This run uses the IHP SG13G2 PDK with a modified .lib file. The gates' delay, capacitance and power values were changed, so the results differ from those of the original IHP SG13G2. The other PDK files (.lef, .gds, wire RC) are unchanged.

`src/rtl/pipe_adder_pkg.sv`:
```
// Shared constants for the segmented adder/subtractor family.
package pipe_adder_pkg;

  localparam logic OP_ADD = 1'b0;
  localparam logic OP_SUB = 1'b1;

endpackage

```
`src/rtl/adder_seg.sv`:
```
// One SEG-bit slice of the segmented adder: sum, carry-out and carry into the slice MSB.
module adder_seg #(
  parameter int SEG = 8
) (
  input  logic [SEG-1:0] a,
  input  logic [SEG-1:0] b,
  input  logic           cin,
  output logic [SEG-1:0] sum,
  output logic           cout,
  output logic           c_msb
);

  assign {cout, sum} = {1'b0, a} + {1'b0, b} + {{SEG{1'b0}}, cin};

  // The carry into the MSB is recovered from the MSB sum bit, so it works for any SEG >= 1.
  assign c_msb = sum[SEG-1] ^ a[SEG-1] ^ b[SEG-1];

endmodule

```
`src/rtl/pipe_seg_adder.sv`:
```
// Pipelined WIDTH-bit adder/subtractor: one SEG-bit carry-chained segment per stage,
// valid/ready handshake with a single global advance enable.
module pipe_seg_adder
  import pipe_adder_pkg::*;
#(
  parameter int WIDTH = 32,
  parameter int SEG   = 8
) (
  input  logic             clk,
  input  logic             rst,
  input  logic             in_valid,
  output logic             in_ready,
  input  logic [WIDTH-1:0] in_a,
  input  logic [WIDTH-1:0] in_b,
  input  logic             in_cin,
  input  logic             in_op,
  output logic             out_valid,
  input  logic             out_ready,
  output logic [WIDTH-1:0] out_sum,
  output logic             out_cout,
  output logic             out_ovf
);

  localparam int STAGES = WIDTH / SEG;

  logic             en;
  logic [WIDTH-1:0] b_eff;
  logic             cin_eff;

  logic             valid_chain [STAGES];
  logic             carry_chain [STAGES];
  logic             ovf_chain   [STAGES];
  logic [WIDTH-1:0] opa_chain   [STAGES];
  logic [WIDTH-1:0] opb_chain   [STAGES];

  assign en       = !valid_chain[STAGES-1] || out_ready;
  assign in_ready = en;

  assign b_eff   = (in_op == OP_SUB) ? ~in_b : in_b;
  assign cin_eff = (in_op == OP_SUB) ? 1'b1  : in_cin;

  generate
    for (genvar gi = 0; gi < STAGES; gi++) begin : g_stage
      logic [WIDTH-1:0] a_src;
      logic [WIDTH-1:0] b_src;
      logic             c_src;
      logic             v_src;
      logic [WIDTH-1:0] a_next;
      logic [WIDTH-1:0] b_next;
      logic [SEG-1:0]   seg_sum;
      logic             seg_cout;
      logic             seg_cmsb;

      logic             valid_reg;
      logic             carry_reg;
      logic             ovf_reg;
      logic [WIDTH-1:0] opa_reg;
      logic [WIDTH-1:0] opb_reg;

      if (gi == 0) begin : g_first
        assign a_src = in_a;
        assign b_src = b_eff;
        assign c_src = cin_eff;
        assign v_src = in_valid;
      end else begin : g_chain
        assign a_src = opa_chain[gi-1];
        assign b_src = opb_chain[gi-1];
        assign c_src = carry_chain[gi-1];
        assign v_src = valid_chain[gi-1];
      end

      adder_seg #(.SEG(SEG)) u_seg (
        .a     (a_src[SEG-1:0]),
        .b     (b_src[SEG-1:0]),
        .cin   (c_src),
        .sum   (seg_sum),
        .cout  (seg_cout),
        .c_msb (seg_cmsb)
      );

      // Operands rotate right by one segment per stage; each finished segment sum
      // enters at the top, so after the last stage the word is already in order.
      if (STAGES == 1) begin : g_single
        assign a_next = seg_sum;
        assign b_next = b_src;
      end else begin : g_rot
        assign a_next = {seg_sum, a_src[WIDTH-1:SEG]};
        assign b_next = {b_src[SEG-1:0], b_src[WIDTH-1:SEG]};
      end

      always_ff @(posedge clk) begin
        if (rst) begin
          valid_reg <= 1'b0;
          carry_reg <= 1'b0;
          ovf_reg   <= 1'b0;
          opa_reg   <= '0;
          opb_reg   <= '0;
        end else if (en) begin
          valid_reg <= v_src;
          carry_reg <= seg_cout;
          ovf_reg   <= seg_cout ^ seg_cmsb;
          opa_reg   <= a_next;
          opb_reg   <= b_next;
        end
      end

      assign valid_chain[gi] = valid_reg;
      assign carry_chain[gi] = carry_reg;
      assign ovf_chain[gi]   = ovf_reg;
      assign opa_chain[gi]   = opa_reg;
      assign opb_chain[gi]   = opb_reg;
    end
  endgenerate

  assign out_valid = valid_chain[STAGES-1];
  assign out_sum   = opa_chain[STAGES-1];
  assign out_cout  = carry_chain[STAGES-1];
  assign out_ovf   = ovf_chain[STAGES-1];

endmodule

```
`config.mk`:
```
export PLATFORM = ihp-sg13g2
export DESIGN_NAME = pipe_seg_adder
export DESIGN_NICKNAME = d
export VERILOG_FILES = /design/src/rtl/pipe_adder_pkg.sv /design/src/rtl/adder_seg.sv /design/src/rtl/pipe_seg_adder.sv
export SDC_FILE = /design/constraint.sdc
export NUM_CORES = 1
export LEC_CHECK = 0
export BUFFER_PORTS_ARGS = -buffer_cell sg13g2_buf_2
export CORE_UTILIZATION = 40
export DETAILED_ROUTE_END_ITERATION = 8
export GPL_ROUTABILITY_DRIVEN = 0
export LIB_FILES = /design/modified/sg13g2_stdcell_typ_1p20V_25C.lib
export PLACE_DENSITY = 0.63
export SYNTH_ARGS = -nofsm -noshare
export SYNTH_HDL_FRONTEND = slang
export SYNTH_HIERARCHICAL = 1
export SYNTH_SLANG_ARGS = --single-unit
```
`constraint.sdc`:
```
create_clock -name clk -period 1.8 [get_ports clk]
set_input_delay 0.36 -clock clk [delete_from_list [all_inputs] [get_ports clk]]
set_output_delay 0.36 -clock clk [all_outputs]
set_load 0.01 [all_outputs]
```
`ihp-sg13g2_excerpts/config.mk`:
```
# From ihp-sg13g2/config.mk (excerpt)
# The design's config.mk overrides what is set with ?=.
export DONT_USE_CELLS += \
sg13g2_lgcp_1 \
sg13g2_sighold \
sg13g2_slgcp_1 \
sg13g2_dfrbp_2
export IO_PLACER_V ?= Metal2
export IO_PLACER_H ?= Metal3
export CORE_MARGIN ?= 17.5
export PLACE_DENSITY ?= 0.65
export MIN_ROUTING_LAYER    ?= Metal2
export MAX_ROUTING_LAYER    ?= Metal5
```
`ihp-sg13g2_excerpts/tech.lef`:
```
# From ihp-sg13g2/lef/sg13g2_tech.lef (excerpt)
LAYER Metal1
  TYPE ROUTING ;
  DIRECTION HORIZONTAL ;
  PITCH 0.42 ;
  WIDTH 0.16 ;
END Metal1
LAYER Metal2
  TYPE ROUTING ;
  DIRECTION VERTICAL ;
  PITCH 0.48 ;
  WIDTH 0.20 ;
END Metal2
LAYER Metal3
  TYPE ROUTING ;
  DIRECTION HORIZONTAL ;
  PITCH 0.42 ;
  WIDTH 0.20 ;
END Metal3
LAYER Metal4
  TYPE ROUTING ;
  DIRECTION VERTICAL ;
  PITCH 0.48 ;
  WIDTH 0.20 ;
END Metal4
LAYER Metal5
  TYPE ROUTING ;
  DIRECTION HORIZONTAL ;
  PITCH 0.42 ;
  WIDTH 0.20 ;
END Metal5
# From ihp-sg13g2/lef/sg13g2_stdcell.lef (excerpt)
SITE CoreSite
  CLASS CORE ;
  SIZE 0.48 BY 3.78 ;
END CoreSite
```
`ihp-sg13g2_excerpts/setRC.tcl`:
```
# From ihp-sg13g2/setRC.tcl (excerpt)
# kohm/um and pF/um, for estimates until the routed wires are extracted.
set_layer_rc -layer Metal2 -resistance 2.53519E-03 -capacitance 1.69121E-04
set_layer_rc -layer Metal3 -resistance 1.54329E-03 -capacitance 1.82832E-04
set_layer_rc -layer Metal4 -resistance 6.31424E-04 -capacitance 1.66454E-04
set_layer_rc -layer Metal5 -resistance 6.84051E-04 -capacitance 8.57431E-05
set_wire_rc -signal -resistance 2.07259E-03 -capacitance 1.73072E-04
set_wire_rc -clock -resistance 2.48603E-03 -capacitance 1.44812E-04
```
`ihp-sg13g2_excerpts/modified/cells.lib`:
```
/* modified .lib: these are not the original PDK's values */
/* An excerpt, not the whole library; the values are the modified ones that the flow read. It holds,
   for a selection of cell families, the type with the most instances after synthesis (run 1). It
   also covers part of the worst setup path after synthesis (run 1). Delay tables are given for some
   arcs of that path, cut to the rows and columns near its slews and loads. Of an arc's conditions,
   only those that set its delay on the path are kept. Further tables are examples, with their first
   few index points only. Everything else is left out. */
/* /design/modified/sg13g2_stdcell_typ_1p20V_25C.lib (modified) */
library (sg13g2_stdcell_typ_1p20V_25C) {
  delay_model : table_lookup;
  capacitive_load_unit (1,pf);
  leakage_power_unit : "1pW";
  time_unit : "1ns";
  voltage_unit : "1V";
  nom_voltage : 1.2;
  power_lut_template (POWER_7x7ds1) {
    variable_1 : input_transition_time;
    variable_2 : total_output_net_capacitance;
  }
  lu_table_template (TIMING_DELAY_7x7ds1) {
    variable_1 : input_net_transition;
    variable_2 : total_output_net_capacitance;
  }
  power_lut_template (passive_POWER_7x1ds1) {
    variable_1 : input_transition_time;
  }
  cell (sg13g2_a21oi_1) {
    area : 9.072;
    cell_leakage_power : 279.324;
    pin (Y) {
      direction : "output";
      function : "!((A1*A2)+B1)";
      internal_power () {
        related_pin : "B1";
        rise_power (POWER_7x7ds1) {
          index_1 ("0.0186, 0.0966, 0.174");
          index_2 ("0.001, 0.0234");
          values ( \
            "0.00224888, 0.00269757", \
            "0.00218927, 0.00244801", \
            "0.00234369, 0.00237125" \
          );
        }
      }
    }
    pin (A1) {
      direction : "input";
      capacitance : 0.00280295;
      rise_capacitance : 0.00277691;
      fall_capacitance : 0.00282899;
    }
    pin (A2) {
      direction : "input";
      capacitance : 0.00283603;
      rise_capacitance : 0.00287911;
      fall_capacitance : 0.00279294;
    }
    pin (B1) {
      direction : "input";
      capacitance : 0.00267681;
      rise_capacitance : 0.00274238;
      fall_capacitance : 0.00261124;
    }
  }
  cell (sg13g2_a22oi_1) {
    area : 10.8486;
    pin (Y) {
      direction : "output";
      function : "!((A1*A2)+(B1*B2))";
      timing () {
        related_pin : "B1";
        timing_sense : negative_unate;
        timing_type : combinational;
        when : "(A1 * !A2)";
        cell_fall (TIMING_DELAY_7x7ds1) {
          index_1 ("0.0966, 0.174");
          index_2 ("0.001, 0.0234");
          values ( \
            "0.0780887, 0.20373", \
            "0.0968995, 0.241627" \
          );
        }
      }
    }
    pin (A1) {
      direction : "input";
      capacitance : 0.00288636;
      rise_capacitance : 0.00286493;
      fall_capacitance : 0.00290778;
    }
    pin (A2) {
      direction : "input";
      capacitance : 0.00287899;
      rise_capacitance : 0.00292677;
      fall_capacitance : 0.00283123;
    }
    pin (B1) {
      direction : "input";
      capacitance : 0.00282522;
      rise_capacitance : 0.0029528;
      fall_capacitance : 0.00269765;
    }
    pin (B2) {
      direction : "input";
      capacitance : 0.00280431;
      rise_capacitance : 0.00286327;
      fall_capacitance : 0.00274536;
    }
  }
  cell (sg13g2_and2_1) {
    area : 9.072;
    cell_leakage_power : 324.76;
    pin (X) {
      direction : "output";
      function : "(A*B)";
      timing () {
        related_pin : "A";
        timing_sense : positive_unate;
        timing_type : combinational;
        cell_rise (TIMING_DELAY_7x7ds1) {
          index_1 ("0.0186, 0.0966, 0.174");
          index_2 ("0.001, 0.0234, 0.039");
          values ( \
            "0.078894, 0.160748, 0.212754", \
            "0.1172, 0.200212, 0.252128", \
            "0.142337, 0.226332, 0.278517" \
          );
        }
      }
    }
    pin (A) {
      direction : "input";
      capacitance : 0.00241543;
      rise_capacitance : 0.00241715;
      fall_capacitance : 0.0024137;
    }
    pin (B) {
      direction : "input";
      capacitance : 0.00240931;
      rise_capacitance : 0.00246002;
      fall_capacitance : 0.0023586;
    }
  }
  cell (sg13g2_buf_8) {
    area : 23.5872;
    cell_leakage_power : 1156.79;
    pin (X) {
      direction : "output";
      function : "A";
      timing () {
        related_pin : "A";
        timing_sense : positive_unate;
        timing_type : combinational;
        cell_rise (TIMING_DELAY_7x7ds1) {
          index_1 ("0.0186, 0.0966");
          index_2 ("0.001, 0.1872");
          values ( \
            "0.0636923, 0.146731", \
            "0.106793, 0.191172" \
          );
        }
      }
    }
    pin (A) {
      direction : "input";
      capacitance : 0.00788052;
      rise_capacitance : 0.00801214;
      fall_capacitance : 0.0077489;
    }
  }
  cell (sg13g2_dfrbpq_1) {
    area : 48.9888;
    cell_leakage_power : 832.141;
    pin (Q) {
      direction : "output";
      function : "IQ";
      timing () {
        related_pin : "CLK";
        timing_sense : non_unate;
        timing_type : rising_edge;
        cell_rise (TIMING_DELAY_7x7ds1) {
          index_1 ("0.0186, 0.0966, 0.174");
          index_2 ("0.001, 0.0234");
          values ( \
            "0.187574, 0.265867", \
            "0.23266, 0.311642", \
            "0.263462, 0.3423" \
          );
        }
      }
    }
    pin (CLK) {
      direction : "input";
      capacitance : 0.00285277;
      rise_capacitance : 0.00305843;
      fall_capacitance : 0.00261283;
      internal_power () {
        rise_power (passive_POWER_7x1ds1) {
          index_1 ("0.0186, 0.0966, 0.174");
          values ( \
            "0.00762229, 0.00735574, 0.00737396" \
          );
        }
      }
    }
    pin (D) {
      direction : "input";
      capacitance : 0.00146221;
      rise_capacitance : 0.00145182;
      fall_capacitance : 0.00147261;
    }
    pin (RESET_B) {
      direction : "input";
      capacitance : 0.00523926;
      rise_capacitance : 0.00524949;
      fall_capacitance : 0.00523073;
    }
    ff (IQ,IQN) {
      clear : "RESET_B'";
      clocked_on : "CLK";
      next_state : "D";
    }
  }
  cell (sg13g2_inv_1) {
    area : 5.4432;
    cell_leakage_power : 140.497;
    pin (Y) {
      direction : "output";
      function : "!(A)";
      timing () {
        related_pin : "A";
        timing_sense : negative_unate;
        timing_type : combinational;
        cell_rise (TIMING_DELAY_7x7ds1) {
          index_1 ("0.0186, 0.0966, 0.174");
          index_2 ("0.001, 0.0234");
          values ( \
            "0.0189195, 0.0781051", \
            "0.0366467, 0.117189", \
            "0.0455026, 0.148148" \
          );
        }
      }
    }
    pin (A) {
      direction : "input";
      capacitance : 0.00212191;
      rise_capacitance : 0.00216021;
      fall_capacitance : 0.00208363;
    }
  }
  cell (sg13g2_nand2_1) {
    area : 7.2576;
    cell_leakage_power : 201.489;
    pin (Y) {
      direction : "output";
      function : "!(A*B)";
      timing () {
        related_pin : "A";
        timing_sense : negative_unate;
        timing_type : combinational;
        cell_rise (TIMING_DELAY_7x7ds1) {
          index_1 ("0.0186, 0.0966");
          index_2 ("0.001, 0.0234");
          values ( \
            "0.0236267, 0.0903347", \
            "0.0454538, 0.134694" \
          );
        }
      }
      internal_power () {
        related_pin : "B";
        rise_power (POWER_7x7ds1) {
          index_1 ("0.0186, 0.0966");
          index_2 ("0.001, 0.0234");
          values ( \
            "0.00180306, 0.00193944", \
            "0.00166205, 0.00181361" \
          );
        }
      }
    }
    pin (A) {
      direction : "input";
      capacitance : 0.00253962;
      rise_capacitance : 0.00257632;
      fall_capacitance : 0.00250291;
    }
    pin (B) {
      direction : "input";
      capacitance : 0.00262075;
      rise_capacitance : 0.00272451;
      fall_capacitance : 0.00251698;
    }
  }
  cell (sg13g2_nor2_1) {
    area : 7.2576;
    cell_leakage_power : 97.8497;
    pin (Y) {
      direction : "output";
      function : "!(A+B)";
      timing () {
        related_pin : "A";
        timing_sense : negative_unate;
        timing_type : combinational;
        cell_rise (TIMING_DELAY_7x7ds1) {
          index_1 ("0.0186, 0.0966, 0.174");
          index_2 ("0.001, 0.0234, 0.039");
          values ( \
            "0.0272661, 0.112396, 0.170752", \
            "0.0426469, 0.132626, 0.191179", \
            "0.0510042, 0.150277, 0.209577" \
          );
        }
      }
    }
    pin (A) {
      direction : "input";
      capacitance : 0.00255417;
      rise_capacitance : 0.00253023;
      fall_capacitance : 0.00257811;
    }
    pin (B) {
      direction : "input";
      capacitance : 0.00245201;
      rise_capacitance : 0.00251393;
      fall_capacitance : 0.00239009;
    }
  }
  cell (sg13g2_o21ai_1) {
    area : 9.072;
    cell_leakage_power : 159.566;
    pin (Y) {
      direction : "output";
      function : "!((A1+A2)*B1)";
      timing () {
        related_pin : "A1";
        timing_sense : negative_unate;
        timing_type : combinational;
        cell_rise (TIMING_DELAY_7x7ds1) {
          index_1 ("0.0186, 0.0966");
          index_2 ("0.001, 0.0234, 0.039");
          values ( \
            "0.0601573, 0.201264, 0.297886", \
            "0.0858135, 0.230429, 0.327305" \
          );
        }
      }
    }
    pin (A1) {
      direction : "input";
      capacitance : 0.00252866;
      rise_capacitance : 0.00259813;
      fall_capacitance : 0.00245919;
    }
    pin (A2) {
      direction : "input";
      capacitance : 0.00250545;
      rise_capacitance : 0.00264566;
      fall_capacitance : 0.00236525;
    }
    pin (B1) {
      direction : "input";
      capacitance : 0.00240722;
      rise_capacitance : 0.00247472;
      fall_capacitance : 0.00233973;
    }
  }
  cell (sg13g2_or2_1) {
    area : 9.072;
    cell_leakage_power : 148.215;
    pin (X) {
      direction : "output";
      function : "(A+B)";
      timing () {
        related_pin : "A";
        timing_sense : positive_unate;
        timing_type : combinational;
        cell_rise (TIMING_DELAY_7x7ds1) {
          index_1 ("0.0186, 0.0966, 0.174");
          index_2 ("0.001, 0.0234");
          values ( \
            "0.0428387, 0.0929792", \
            "0.0710831, 0.121621", \
            "0.0892977, 0.140497" \
          );
        }
      }
    }
    pin (A) {
      direction : "input";
      capacitance : 0.00249344;
      rise_capacitance : 0.00248389;
      fall_capacitance : 0.00250297;
    }
    pin (B) {
      direction : "input";
      capacitance : 0.00232009;
      rise_capacitance : 0.00237245;
      fall_capacitance : 0.00226772;
    }
  }
  cell (sg13g2_tiehi) {
    area : 7.2576;
    cell_leakage_power : 81.8732;
    pin (L_HI) {
      direction : "output";
      function : "1";
    }
  }
  cell (sg13g2_xnor2_1) {
    area : 14.5152;
    cell_leakage_power : 401.22;
    pin (Y) {
      direction : "output";
      function : "!(A^B)";
    }
    pin (A) {
      direction : "input";
      capacitance : 0.00455365;
      rise_capacitance : 0.00458053;
      fall_capacitance : 0.00452677;
    }
    pin (B) {
      direction : "input";
      capacitance : 0.00412153;
      rise_capacitance : 0.00413878;
      fall_capacitance : 0.00410428;
    }
  }
  cell (sg13g2_xor2_1) {
    area : 14.5152;
    pin (X) {
      direction : "output";
      function : "(A^B)";
      timing () {
        related_pin : "A";
        timing_sense : positive_unate;
        timing_type : combinational;
        when : "!B";
        cell_rise (TIMING_DELAY_7x7ds1) {
          index_1 ("0.0966, 0.174");
          index_2 ("0.001, 0.0234");
          values ( \
            "0.115224, 0.256339", \
            "0.141629, 0.282073" \
          );
        }
      }
    }
    pin (A) {
      direction : "input";
      capacitance : 0.00465367;
      rise_capacitance : 0.00470906;
      fall_capacitance : 0.00459827;
    }
    pin (B) {
      direction : "input";
      capacitance : 0.00415984;
      rise_capacitance : 0.00422558;
      fall_capacitance : 0.0040941;
    }
  }
}
```
Results with the modified .lib:
-- The excerpt's cells in the synthesized netlist (run 1)
- cells by type (cell ; number ; total area (um^2)):
    nand2_1 ; 346 ; 2511.1
    a21oi_1 ; 205 ; 1859.8
    dfrbpq_1 ; 185 ; 9062.9
    xnor2_1 ; 73 ; 1059.6
    o21ai_1 ; 61 ; 553.4
    buf_8 ; 35 ; 825.6
    nor2_1 ; 32 ; 232.2
    xor2_1 ; 16 ; 232.2
    inv_1 ; 13 ; 70.8
    or2_1 ; 9 ; 81.6
    a22oi_1 ; 8 ; 86.8
    and2_1 ; 8 ; 72.6
    tiehi ; 1 ; 7.3
    other types (17) ; 125 ; 1560.4
    all cells ; 1117 ; 18216.3

-- Worst setup path after synthesis (run 1), arc by arc
Ideal clock, no wire load.
- path kind: input to register
- input arrival: 0.3600 ns
- arc by arc (cell ; arc ; edges ; slew at the input (ns) ; fanout ; load (pF) ; arc delay (ns) ; arrival at the output (ns)):
    buf_8 ; A -> X ; rise -> rise ; 0.0000 ; 6 ; 0.0211 ; 0.0623 ; 0.4223
    buf_2 ; A -> X ; rise -> rise ; 0.0264 ; 10 ; 0.0443 ; 0.1439 ; 0.5662
    xor2_1 ; A -> X ; rise -> rise ; 0.1132 ; 5 ; 0.0152 ; 0.2106 ; 0.7768
    a22oi_1 ; B1 -> Y ; rise -> fall ; 0.1660 ; 2 ; 0.0081 ; 0.1401 ; 0.9169
    nand2_1 ; B -> Y ; fall -> rise ; 0.1060 ; 1 ; 0.0025 ; 0.0620 ; 0.9789
    a21o_1 ; A1 -> X ; rise -> rise ; 0.0431 ; 1 ; 0.0036 ; 0.1201 ; 1.0990
    buf_4 ; A -> X ; rise -> rise ; 0.0372 ; 7 ; 0.0229 ; 0.1125 ; 1.2115
    a21o_1 ; A1 -> X ; rise -> rise ; 0.0463 ; 1 ; 0.0026 ; 0.1181 ; 1.3296
    nand4_1 ; A -> Y ; rise -> fall ; 0.0329 ; 1 ; 0.0025 ; 0.0770 ; 1.4066
    nand2_1 ; A -> Y ; fall -> rise ; 0.0713 ; 1 ; 0.0029 ; 0.0453 ; 1.4518
    a21oi_1 ; A2 -> Y ; rise -> fall ; 0.0344 ; 1 ; 0.0015 ; 0.0619 ; 1.5138
- arrival time: 1.5138 ns
- data required time: 1.6442 ns
- path slack: 0.1304 ns

Results with the modified .lib:
==> run metrics, run 1 <==
first-pass GRT wire length=around 51000 um; Multi-input gate area=roughly 7600 um^2; total track usage=0.0704; antenna cells=0; Die H=248 um; sinks on the clock net=about 190; nets=1568; Tcrit/Tclk final=0.869; class of the worst hold path=primary input to flip-flop; Detail Route Metal4 WL=approximately 230 um; core footprint=around 44000 um^2; crit end category=output pin; status=finished, violations left; Max-Cap Viols=0; Starting Density=0.411; Reg2Reg Depth=7; Clk pin slew, worst setup/hold paths=~0.030 ns; die area=~62000 um^2; r2r startpoint=g_stage[2].opb_reg[0]; CTS max path bufs=3; Mapped Area=roughly 18000 um^2; crit start category=flip-flop; Final Hold Viols=0; layout cell share with drive strength beyond 1=0.123; peak supply drop=approximately 15 mV; crit path DAT=roughly 1.2 ns; Avg Cell Area, Syn=around 16 um^2; final wirelength=between 30000 and 40000 um; required time of the critical path=around 1.4 ns; Worst Slack Setup Final=0.236 ns; endpoints failing setup=0; Largest register FFs=96; Detail Placement HPWL=between 20000 and 30000 um; Max Fclk=roughly 0.64 GHz; wl on Metal2=roughly 16000 um; Worst Path Class, Setup=flip-flop to output pin; Reg area=about 9100 um^2; Mapped Cells=roughly 1100; Cell Rows=55; Die Wd=between 200 and 250 um; hold buffer count at cts=0; CTS resizes=0; hold slack=about 0.14 ns; Layout fillers=between 2000 and 3000; CTS tree=built; FF-to-FF End=out_ovf; unrepaired setup endpoints after global routing=no; wire per inst=21.4 um; total negative setup slack=0 ns; Pwr per Cell Area=377 nW/um^2; pre-CTS setup slack=0.0949 ns; Worst Tran Pin Value=just over 0.3 ns; Vias/cell=about 5.3; Top Ports=about 110; initial drt markers=between 200 and 300; Clock Skew=between 0.007 and 0.008 ns; ANT nets after route=0; fin crit period=1.56 ns; crit path max fanout=8; # DRC=0; largest net degree at the start of global routing=17; clock latency on the worst-skew pair=between 0.4 and 0.5 ns; Metal3 wire length=between 15000 and 20000 um; fin. max-slew vios=0; vias in the first global route=8517; initial antenna violation count=0; postcts setup bufs=0; gr ovfl total=0; relative slew slack=0.877; post-layout util=0.488; Yosys warnings=7; Clock Root Buffer=buf_8; end of the critical path=in_ready; Pleak=between 2000 and 2500 nW; H-Tree Depth=5; DR pass1 iterations=4; reg2reg setup slack=roughly 0.28 ns; via count=between 7000 and 8000; buffers added on ports=between 100 and 150; max-fanout violation count=1; Worst Setup SP=out_valid; CTS Buf Count=49; tap cells=0; failing checks=fanout limit; Layout area overhead=18.8%
==> worst min path at each step <==
| stage | startpoint | to | slack [ns] | cells past startpoint |
|---|---|---|---|---|
| global placement | g_stage[2].valid_reg | out_valid | 0.32 | 2 |
| floorplan | g_stage[2].valid_reg | out_valid | 0.31 | 2 |
| detailed placement | g_stage[2].valid_reg | out_valid | 0.33 | 2 |
| finish | in_a[9] | g_stage[0].opa_reg[1] | 0.14 | 3 |
| CTS | in_a[9] | g_stage[0].opa_reg[1] | 0.11 | 3 |
| global route | in_a[12] | g_stage[0].opa_reg[4] | 0.11 | 3 |
==> through the flow <==
stage	std cells	power (mW)	area [um^2]
2_1_floorplan	1295	4.62	19500
3_3_place_gp	1445	4.79	19900
3_5_place_dp	1447	4.81	20000
4_1_cts	1503	8.18	21600
5_1_grt	1503	8.47	21600
6_report	1503	8.12	21600
==> power by group <==
part | internal (mW) | total (mW) | switching (mW)
sequential | 4.05 | 4.15 | 0.103
clock | 2.06 | 3.34 | 1.29
combinational | 0.244 | 0.623 | 0.378
total | 6.35 | 8.12 | 1.77
==> worst max-delay path, stage by stage, from the launching register on <==
cell and delay, ns:
dfrbpq_1 0.22, nor2b_2 0.20, inv_8 0.07, buf_1 0.15, buf_2 0.13
==> cells in the final DEF, fill, tap and decap left out <==
| master | n |
|---|---|
| tiehi | 185 |
| or2_1 | 9 |
| nand4_1 | 8 |
| nor3_1 | 8 |
| a22oi_1 | 8 |
| a21oi_1 | 205 |
| xnor2_1 | 73 |
| dfrbpq_1 | 185 |
| nor2b_1 | 4 |
| buf_16 | 16 |
| or3_1 | 4 |
| buf_1 | 111 |
| buf_2 | 112 |
| nor2b_2 | 1 |
| xor2_1 | 16 |
| a21oi_2 | 12 |
| buf_4 | 8 |
| and4_1 | 4 |
| and2_1 | 8 |
| o21ai_1 | 61 |
| inv_1 | 13 |
| inv_2 | 1 |
| nand2_1 | 346 |
| nand3_1 | 12 |
| a221oi_1 | 1 |
| nand2b_1 | 12 |
| buf_8 | 34 |
| nor2_1 | 29 |
| a21o_1 | 16 |
| inv_8 | 1 |
==> area by class of cell <==
class	count	share of cell area
Multi-Input combinational cell	837	0.352
Clock buffer	56	0.0745
Inverter	15	0.00446
Timing Repair Buffer	225	0.0863
Sequential cell	185	0.420
Tie cell	185	0.0623
==> layer usage <==
metal   share of wire  GRT usage
Metal2           0.50      0.156
Metal3           0.49      0.127
Metal4         0.0071          0
Metal5        0.00012          0
(Power assumes the default switching activity.)
==> inputs of run 2 (changes only) <==
PLACE_DENSITY = unset   (was 0.63)
Results with the modified .lib:
==> run 2 against run 1 <==
Net effect: the run still ends with fanout limit unresolved; worst setup slack improved by 0.078 ns; critical endpoint unchanged; clock skew grew 0.0018 ns; largest cell class unchanged; die area is the same; final cell count decreased by 0.27%; cell area shrank 0.23%; via count about the same; flip-flop and latch count stayed put.
==> run metrics, run 2 (synthesized netlist as in run 1, its figures left out) <==
status=finished, violations left; failing checks=fanout limit; Layout area overhead=18.5%; tap cells=0 (unchanged); via count=7897 (-0.063%); Tcrit/Tclk final=0.826 (-0.0431); gr ovfl total=0 (unchanged); Pleak=2250 nW (about the same); hold slack=0.145 ns (+0.00412 ns); Die H=248 um (unchanged); ANT nets after route=0 (unchanged); crit path DAT=1.13 ns (-0.07 ns); postcts setup bufs=0 (unchanged); core footprint=44200 um^2 (unchanged); DR pass1 iterations=4 (unchanged); first-pass GRT wire length=51400 um (about the same); Detail Placement HPWL=25300 um (+0.33%); Max Fclk=0.673 GHz (+5.2%); switch share=0.217 (-0.00100); Final Instance Count excl. Fillers=1499 (-0.27%); Internal=6.35 mW (about the same); DP Cell Count=1443 (-0.28%); Layout fillers=2649 (+0.23%); # DRC=0 (unchanged); Worst Path Class, Setup=flip-flop to output pin; endpoints failing setup=0 (unchanged); Multi-input gate area=7600 um^2 (unchanged); buffers added on ports=105 (unchanged); clock power share=0.411 (about the same); clock latency on the worst-skew pair=0.43 ns (about the same); Worst Tran Pin Value=0.280 ns (-0.0275 ns); Largest register FFs=96 (unchanged); largest net degree at the start of global routing=17 (unchanged); fin. max-slew vios=0 (unchanged); relative slew slack=0.888 (+0.0110); max-fanout violation count=1 (unchanged); initial drt markers=254 (-7.0%); slowest CP cell=dfrbpq_1; Starting Density=0.411 (unchanged); Reg area=9060 um^2 (unchanged); layout cell share with drive strength beyond 1=0.121 (-0.00167); CTS max path bufs=3 (unchanged); Comb power frac=0.076 (about the same); fin crit period=1.49 ns (-0.0776 ns); Critical Path, Cell by Cell=nor2b_2 -> inv_8 -> buf_4 -> buf_1 -> buf_2; Pwr per Cell Area=377 nW/um^2 (about the same); vias in the first global route=8415 (-1.2%); most frequent cells in the layout=nand2_1, a21oi_1, dfrbpq_1, tiehi; final wirelength=32400 um (+0.48%); Vias/cell=5.27 (+0.20%); design area=21500 um^2 (-0.23%); sinks on the clock net=185 (unchanged); Top Ports=106 (unchanged); Final Hold Viols=0 (unchanged); wire per inst=21.6 um (+0.75%); hold buffer count at cts=0 (unchanged); antenna cells=0 (unchanged); crit path max fanout=7 (-1); unrepaired setup endpoints after global routing=no; total negative setup slack=0 ns (unchanged); nets=1564 (-0.26%); total track usage=0.0704 (unchanged); crit start category=flip-flop; Psw=1.76 mW (-0.60%); CTS tree=built; Die Wd=248 um (unchanged); CTS resizes=0 (unchanged); placed cell area=19900 um^2 (-0.25%); die area=61500 um^2 (unchanged); Cell Rows=55 (unchanged); post-layout util=0.487 (-0.00111); required time of the critical path=1.44 ns (about the same); Clock Skew=0.00891 ns (+0.00181 ns); sequential share of power=0.512 (about the same); commonest non-fill, non-tap cell in the layout=nand2_1; CTS Buf Count=49 (unchanged); peak supply drop=12.9 mV (-15%); Max-Cap Viols=0 (unchanged); H-Tree Depth=5 (unchanged); Worst path max stage delay=0.21 ns (about the same); crit end category=output pin; initial antenna violation count=0 (unchanged); class of the worst hold path=primary input to flip-flop; Clk pin slew, worst setup/hold paths=0.03 ns (about the same); Clock Root Buffer=buf_8
-- run 2: changes by cell type in the layout (fill, tap and decap cells not counted), sizes merged --
cell | previous run | this run
buf | 281 | 277
-- run 2: layout make-up --
| class | count | share of cell area |
|---|---|---|
| multi-input cells | 837 | 0.353 |
| repair buffers | 221 | 0.0842 |
| flip-flops and latches | 185 | 0.421 |
| clock buffers | 56 | 0.0746 |
| inverters | 15 | 0.00447 |
| tie cells | 185 | 0.0624 |
-- run 2: critical path, delay by kind of cell (launching register included) --
| family | cells | cell delay [ns] |
|---|---|---|
| simple gates | 1 | 0.14 |
| buf+inv | 4 | 0.36 |
| flops | 1 | 0.21 |
-- run 2: path summary, 6_finish.rpt --
path | from | slack (ns) | depth (start not counted) | end
worst max register to register | g_stage[0].carry_reg | 0.34 | 7 | g_stage[1].opa_reg[31]
worst min register to register | out_sum[10] | 0.35 | 2 | out_sum[10]
worst max-delay path | out_valid | 0.31 | 5 | in_ready
worst min-delay path | in_a[12] | 0.14 | 3 | g_stage[0].opa_reg[4]
-- run 2: stage by stage --
step | setup WS, ns | power, mW
detailed placement | 0.104 | 4.81
global placement | 0.123 | 4.79
floorplan | 0.135 | 4.62
CTS | 0.234 | 8.17
finish | 0.314 | 8.11
global route | 0.173 | 8.48
-- run 2: power by group through the flow --
stage          Clock (mW)  Sequential (mW)  Combinational, mW
2_1_floorplan           0             4.16              0.460
3_3_place_gp            0             4.18              0.606
3_5_place_dp            0             4.19              0.620
4_1_cts              3.40             4.15              0.626
5_1_grt              3.58             4.17              0.726
6_report             3.34             4.15              0.620
-- run 2: layer usage --
layer	routed length, um	vias up	part of all wire	GRT usage
Metal1	-	4408	-	-
Metal2	15900	3437	0.49	0.156
Metal3	16200	50	0.50	0.128
Metal4	248	2	0.0077	0
Metal5	14	-	0.00043	0
==> inputs of run 3 (changes only) <==
clock period = 1.4 ns   (was 1.8 ns; I/O delays follow)
Results with the modified .lib:
==> run 3 against run 2 <==
Net effect: the flow still finishes with violations (fanout limit); critical path depth grew 3; power increased by 29%; final cell count rose by 2.1%; combinational power grew 34%; die area unchanged; register-to-register slack worse by 0.26 ns; non-clock buffer count rose by 32; hold slack worse by 0.084 ns; clock-buffer cell count did not move.
==> run metrics, run 3 (synthesized netlist as in run 1, its figures left out) <==
status=finished, violations left; failing checks=fanout limit; first-pass GRT wire length=52400 um (+2.0%); Die H=248 um (unchanged); Clock Root Buffer=buf_8; post-layout util=0.495 (+0.00850); Clk pin slew, worst setup/hold paths=0.03 ns (about the same); peak supply drop=13.5 mV (+5.2%); crit path DAT=1.59 ns (+0.46 ns); required time of the critical path=1.67 ns (+0.23 ns); Worst Path Class, Setup=flip-flop to flip-flop; wl on Metal2=15800 um (-0.70%); antenna cells=0 (unchanged); Detail Route Metal4 WL=324 um (+31%); largest net degree at the start of global routing=17 (unchanged); relative slew slack=0.902 (+0.0140); worst hold endpoint=g_stage[0].opa_reg[19]; Pleak=2220 nW (-1.2%); wire per inst=21.4 um (-0.82%); most frequent cells in the layout=nand2_1, a21oi_1, tiehi, dfrbpq_1, buf_2; Worst path max stage delay=0.25 ns (+0.04 ns); pre-CTS setup slack=-0.174 ns (-0.278 ns); CTS tree=built; highest routed layer=Metal4; via count=8124 (+2.9%); Tcrit/Tclk final=0.943; core footprint=44200 um^2 (unchanged); nets=1596 (+2.0%); sinks on the clock net=185 (unchanged); fin crit period=1.32 ns; DR pass1 iterations=4 (unchanged); clock latency on the worst-skew pair=0.43 ns (about the same); Max Fclk=between 0.7 and 0.8 GHz; Worst Slack Setup Final=0.0798 ns (-0.234 ns); tap cells=0 (unchanged); CTS max path bufs=3 (unchanged); Reg2Reg Depth=8 (+1); hold slack=0.0611 ns (-0.0839 ns); die area=61500 um^2 (unchanged); Vias/cell=5.31 (+0.72%); critical hold path startpoint=in_a[27]; endpoints failing setup=0 (unchanged); Pwr per Cell Area=479 nW/um^2 (+27%); Final Hold Viols=0 (unchanged); layout cell share with drive strength beyond 1=0.137 (+0.0151); Starting Density=0.411 (unchanged); CTS Buf Count=49 (unchanged); Worst Tran Pin Value=0.245 ns (-0.0352 ns); Critical Path, Cell by Cell=a22oi_1 -> a21oi_2 -> buf_1 -> nand2_1 -> and4_1 -> o21ai_1 -> xnor2_1 -> a21oi_1; hold depth=3 (unchanged); vias in the first global route=8722 (+3.6%); FF-to-FF End=out_ovf; crit path max fanout=5 (-2); class of the worst hold path=primary input to flip-flop; Die Wd=248 um (unchanged); commonest non-fill, non-tap cell in the layout=nand2_1; fin. max-slew vios=0 (unchanged); Metal3 wire length=16600 um (+2.9%); buffers added on ports=105 (unchanged); total negative setup slack=0 ns (unchanged); reg2reg setup slack=0.08 ns (-0.26 ns); H-Tree Depth=5 (unchanged); Max-Cap Viols=0 (unchanged); final wirelength=32800 um (+1.3%); Top Ports=106 (unchanged); total track usage=0.0716 (+0.00126); slowest CP cell=dfrbpq_2; Layout area overhead=20.6%; crit end category=flip-flop; initial drt markers=358 (+41%); Detail Placement HPWL=25400 um (+0.18%); # DRC=0 (unchanged); Largest register FFs=96 (unchanged); r2r startpoint=g_stage[2].carry_reg; max-fanout violation count=1 (unchanged); gr ovfl total=0 (unchanged); Cell Rows=55 (unchanged); crit start category=flip-flop; Clock Skew=0.0126 ns (+0.00365 ns); initial antenna violation count=0 (unchanged); ANT nets after route=0 (unchanged)
-- run 3: how the worst max path moves through the flow --
stage               cells after the start  slack (ns)                     end            startpoint
global route                            8      -0.008                 out_ovf  g_stage[2].carry_reg
floorplan                              11       -0.08  g_stage[0].opa_reg[30]                 in_op
detailed placement                      9       -0.17  g_stage[0].opa_reg[28]                 in_op
global placement                        9       -0.14  g_stage[0].opa_reg[31]                 in_op
finish                                  8        0.08                 out_ovf  g_stage[2].carry_reg
CTS                                     5       0.005                in_ready             out_valid
-- run 3: layout make-up --
cell class | count | area [um^2]
Fill cell | 2654 | 22300
Sequential cell | 185 | 9070
Multi-Input combinational cell | 837 | 7600
Timing Repair Buffer | 253 | 2180
Clock buffer | 56 | 1610
Tie cell | 185 | 1340
Inverter | 15 | 96.2
-- run 3: critical path: cells and delay by family (launching register included) --
family                 cells  cell delay (ns)
flip-flops                 1             0.25
AND/OR/NAND/NOR            2             0.25
AO/OA/AOI/OAI              4             0.46
XOR/XNOR                   1             0.11
buffers and inverters      1             0.10
-- run 3: stage by stage --
step / std cells / area (um^2) / total power [mW]
after floorplan: 1295 / 19600 / 5.95
after global placement: 1467 / 20200 / 6.19
after detailed placement: 1469 / 20200 / 6.21
after CTS: 1528 / 21800 / 10.6
after global routing: 1531 / 21900 / 11.0
final: 1531 / 21900 / 10.5
-- run 3: power breakdown --
group	internal (mW)	switching [mW]	total [mW]
clock	2.64	1.65	4.30
sequential	5.21	0.138	5.35
combinational	0.335	0.494	0.829
-- run 3: repair_timing --
action                                  CTS  global route
setup buffers                             3             4
pin swaps                                 0             5
endpoints found under the setup margin    1           103
resized for setup                         4            10
hold buffers                              0             0
-- run 3: routing by layer --
metal | global-route usage | vias to the layer above
Metal2 | 0.156 | 3572
Metal1 | - | 4480
Metal4 | 0 | 0
Metal5 | 0 | -
Metal3 | 0.132 | 72
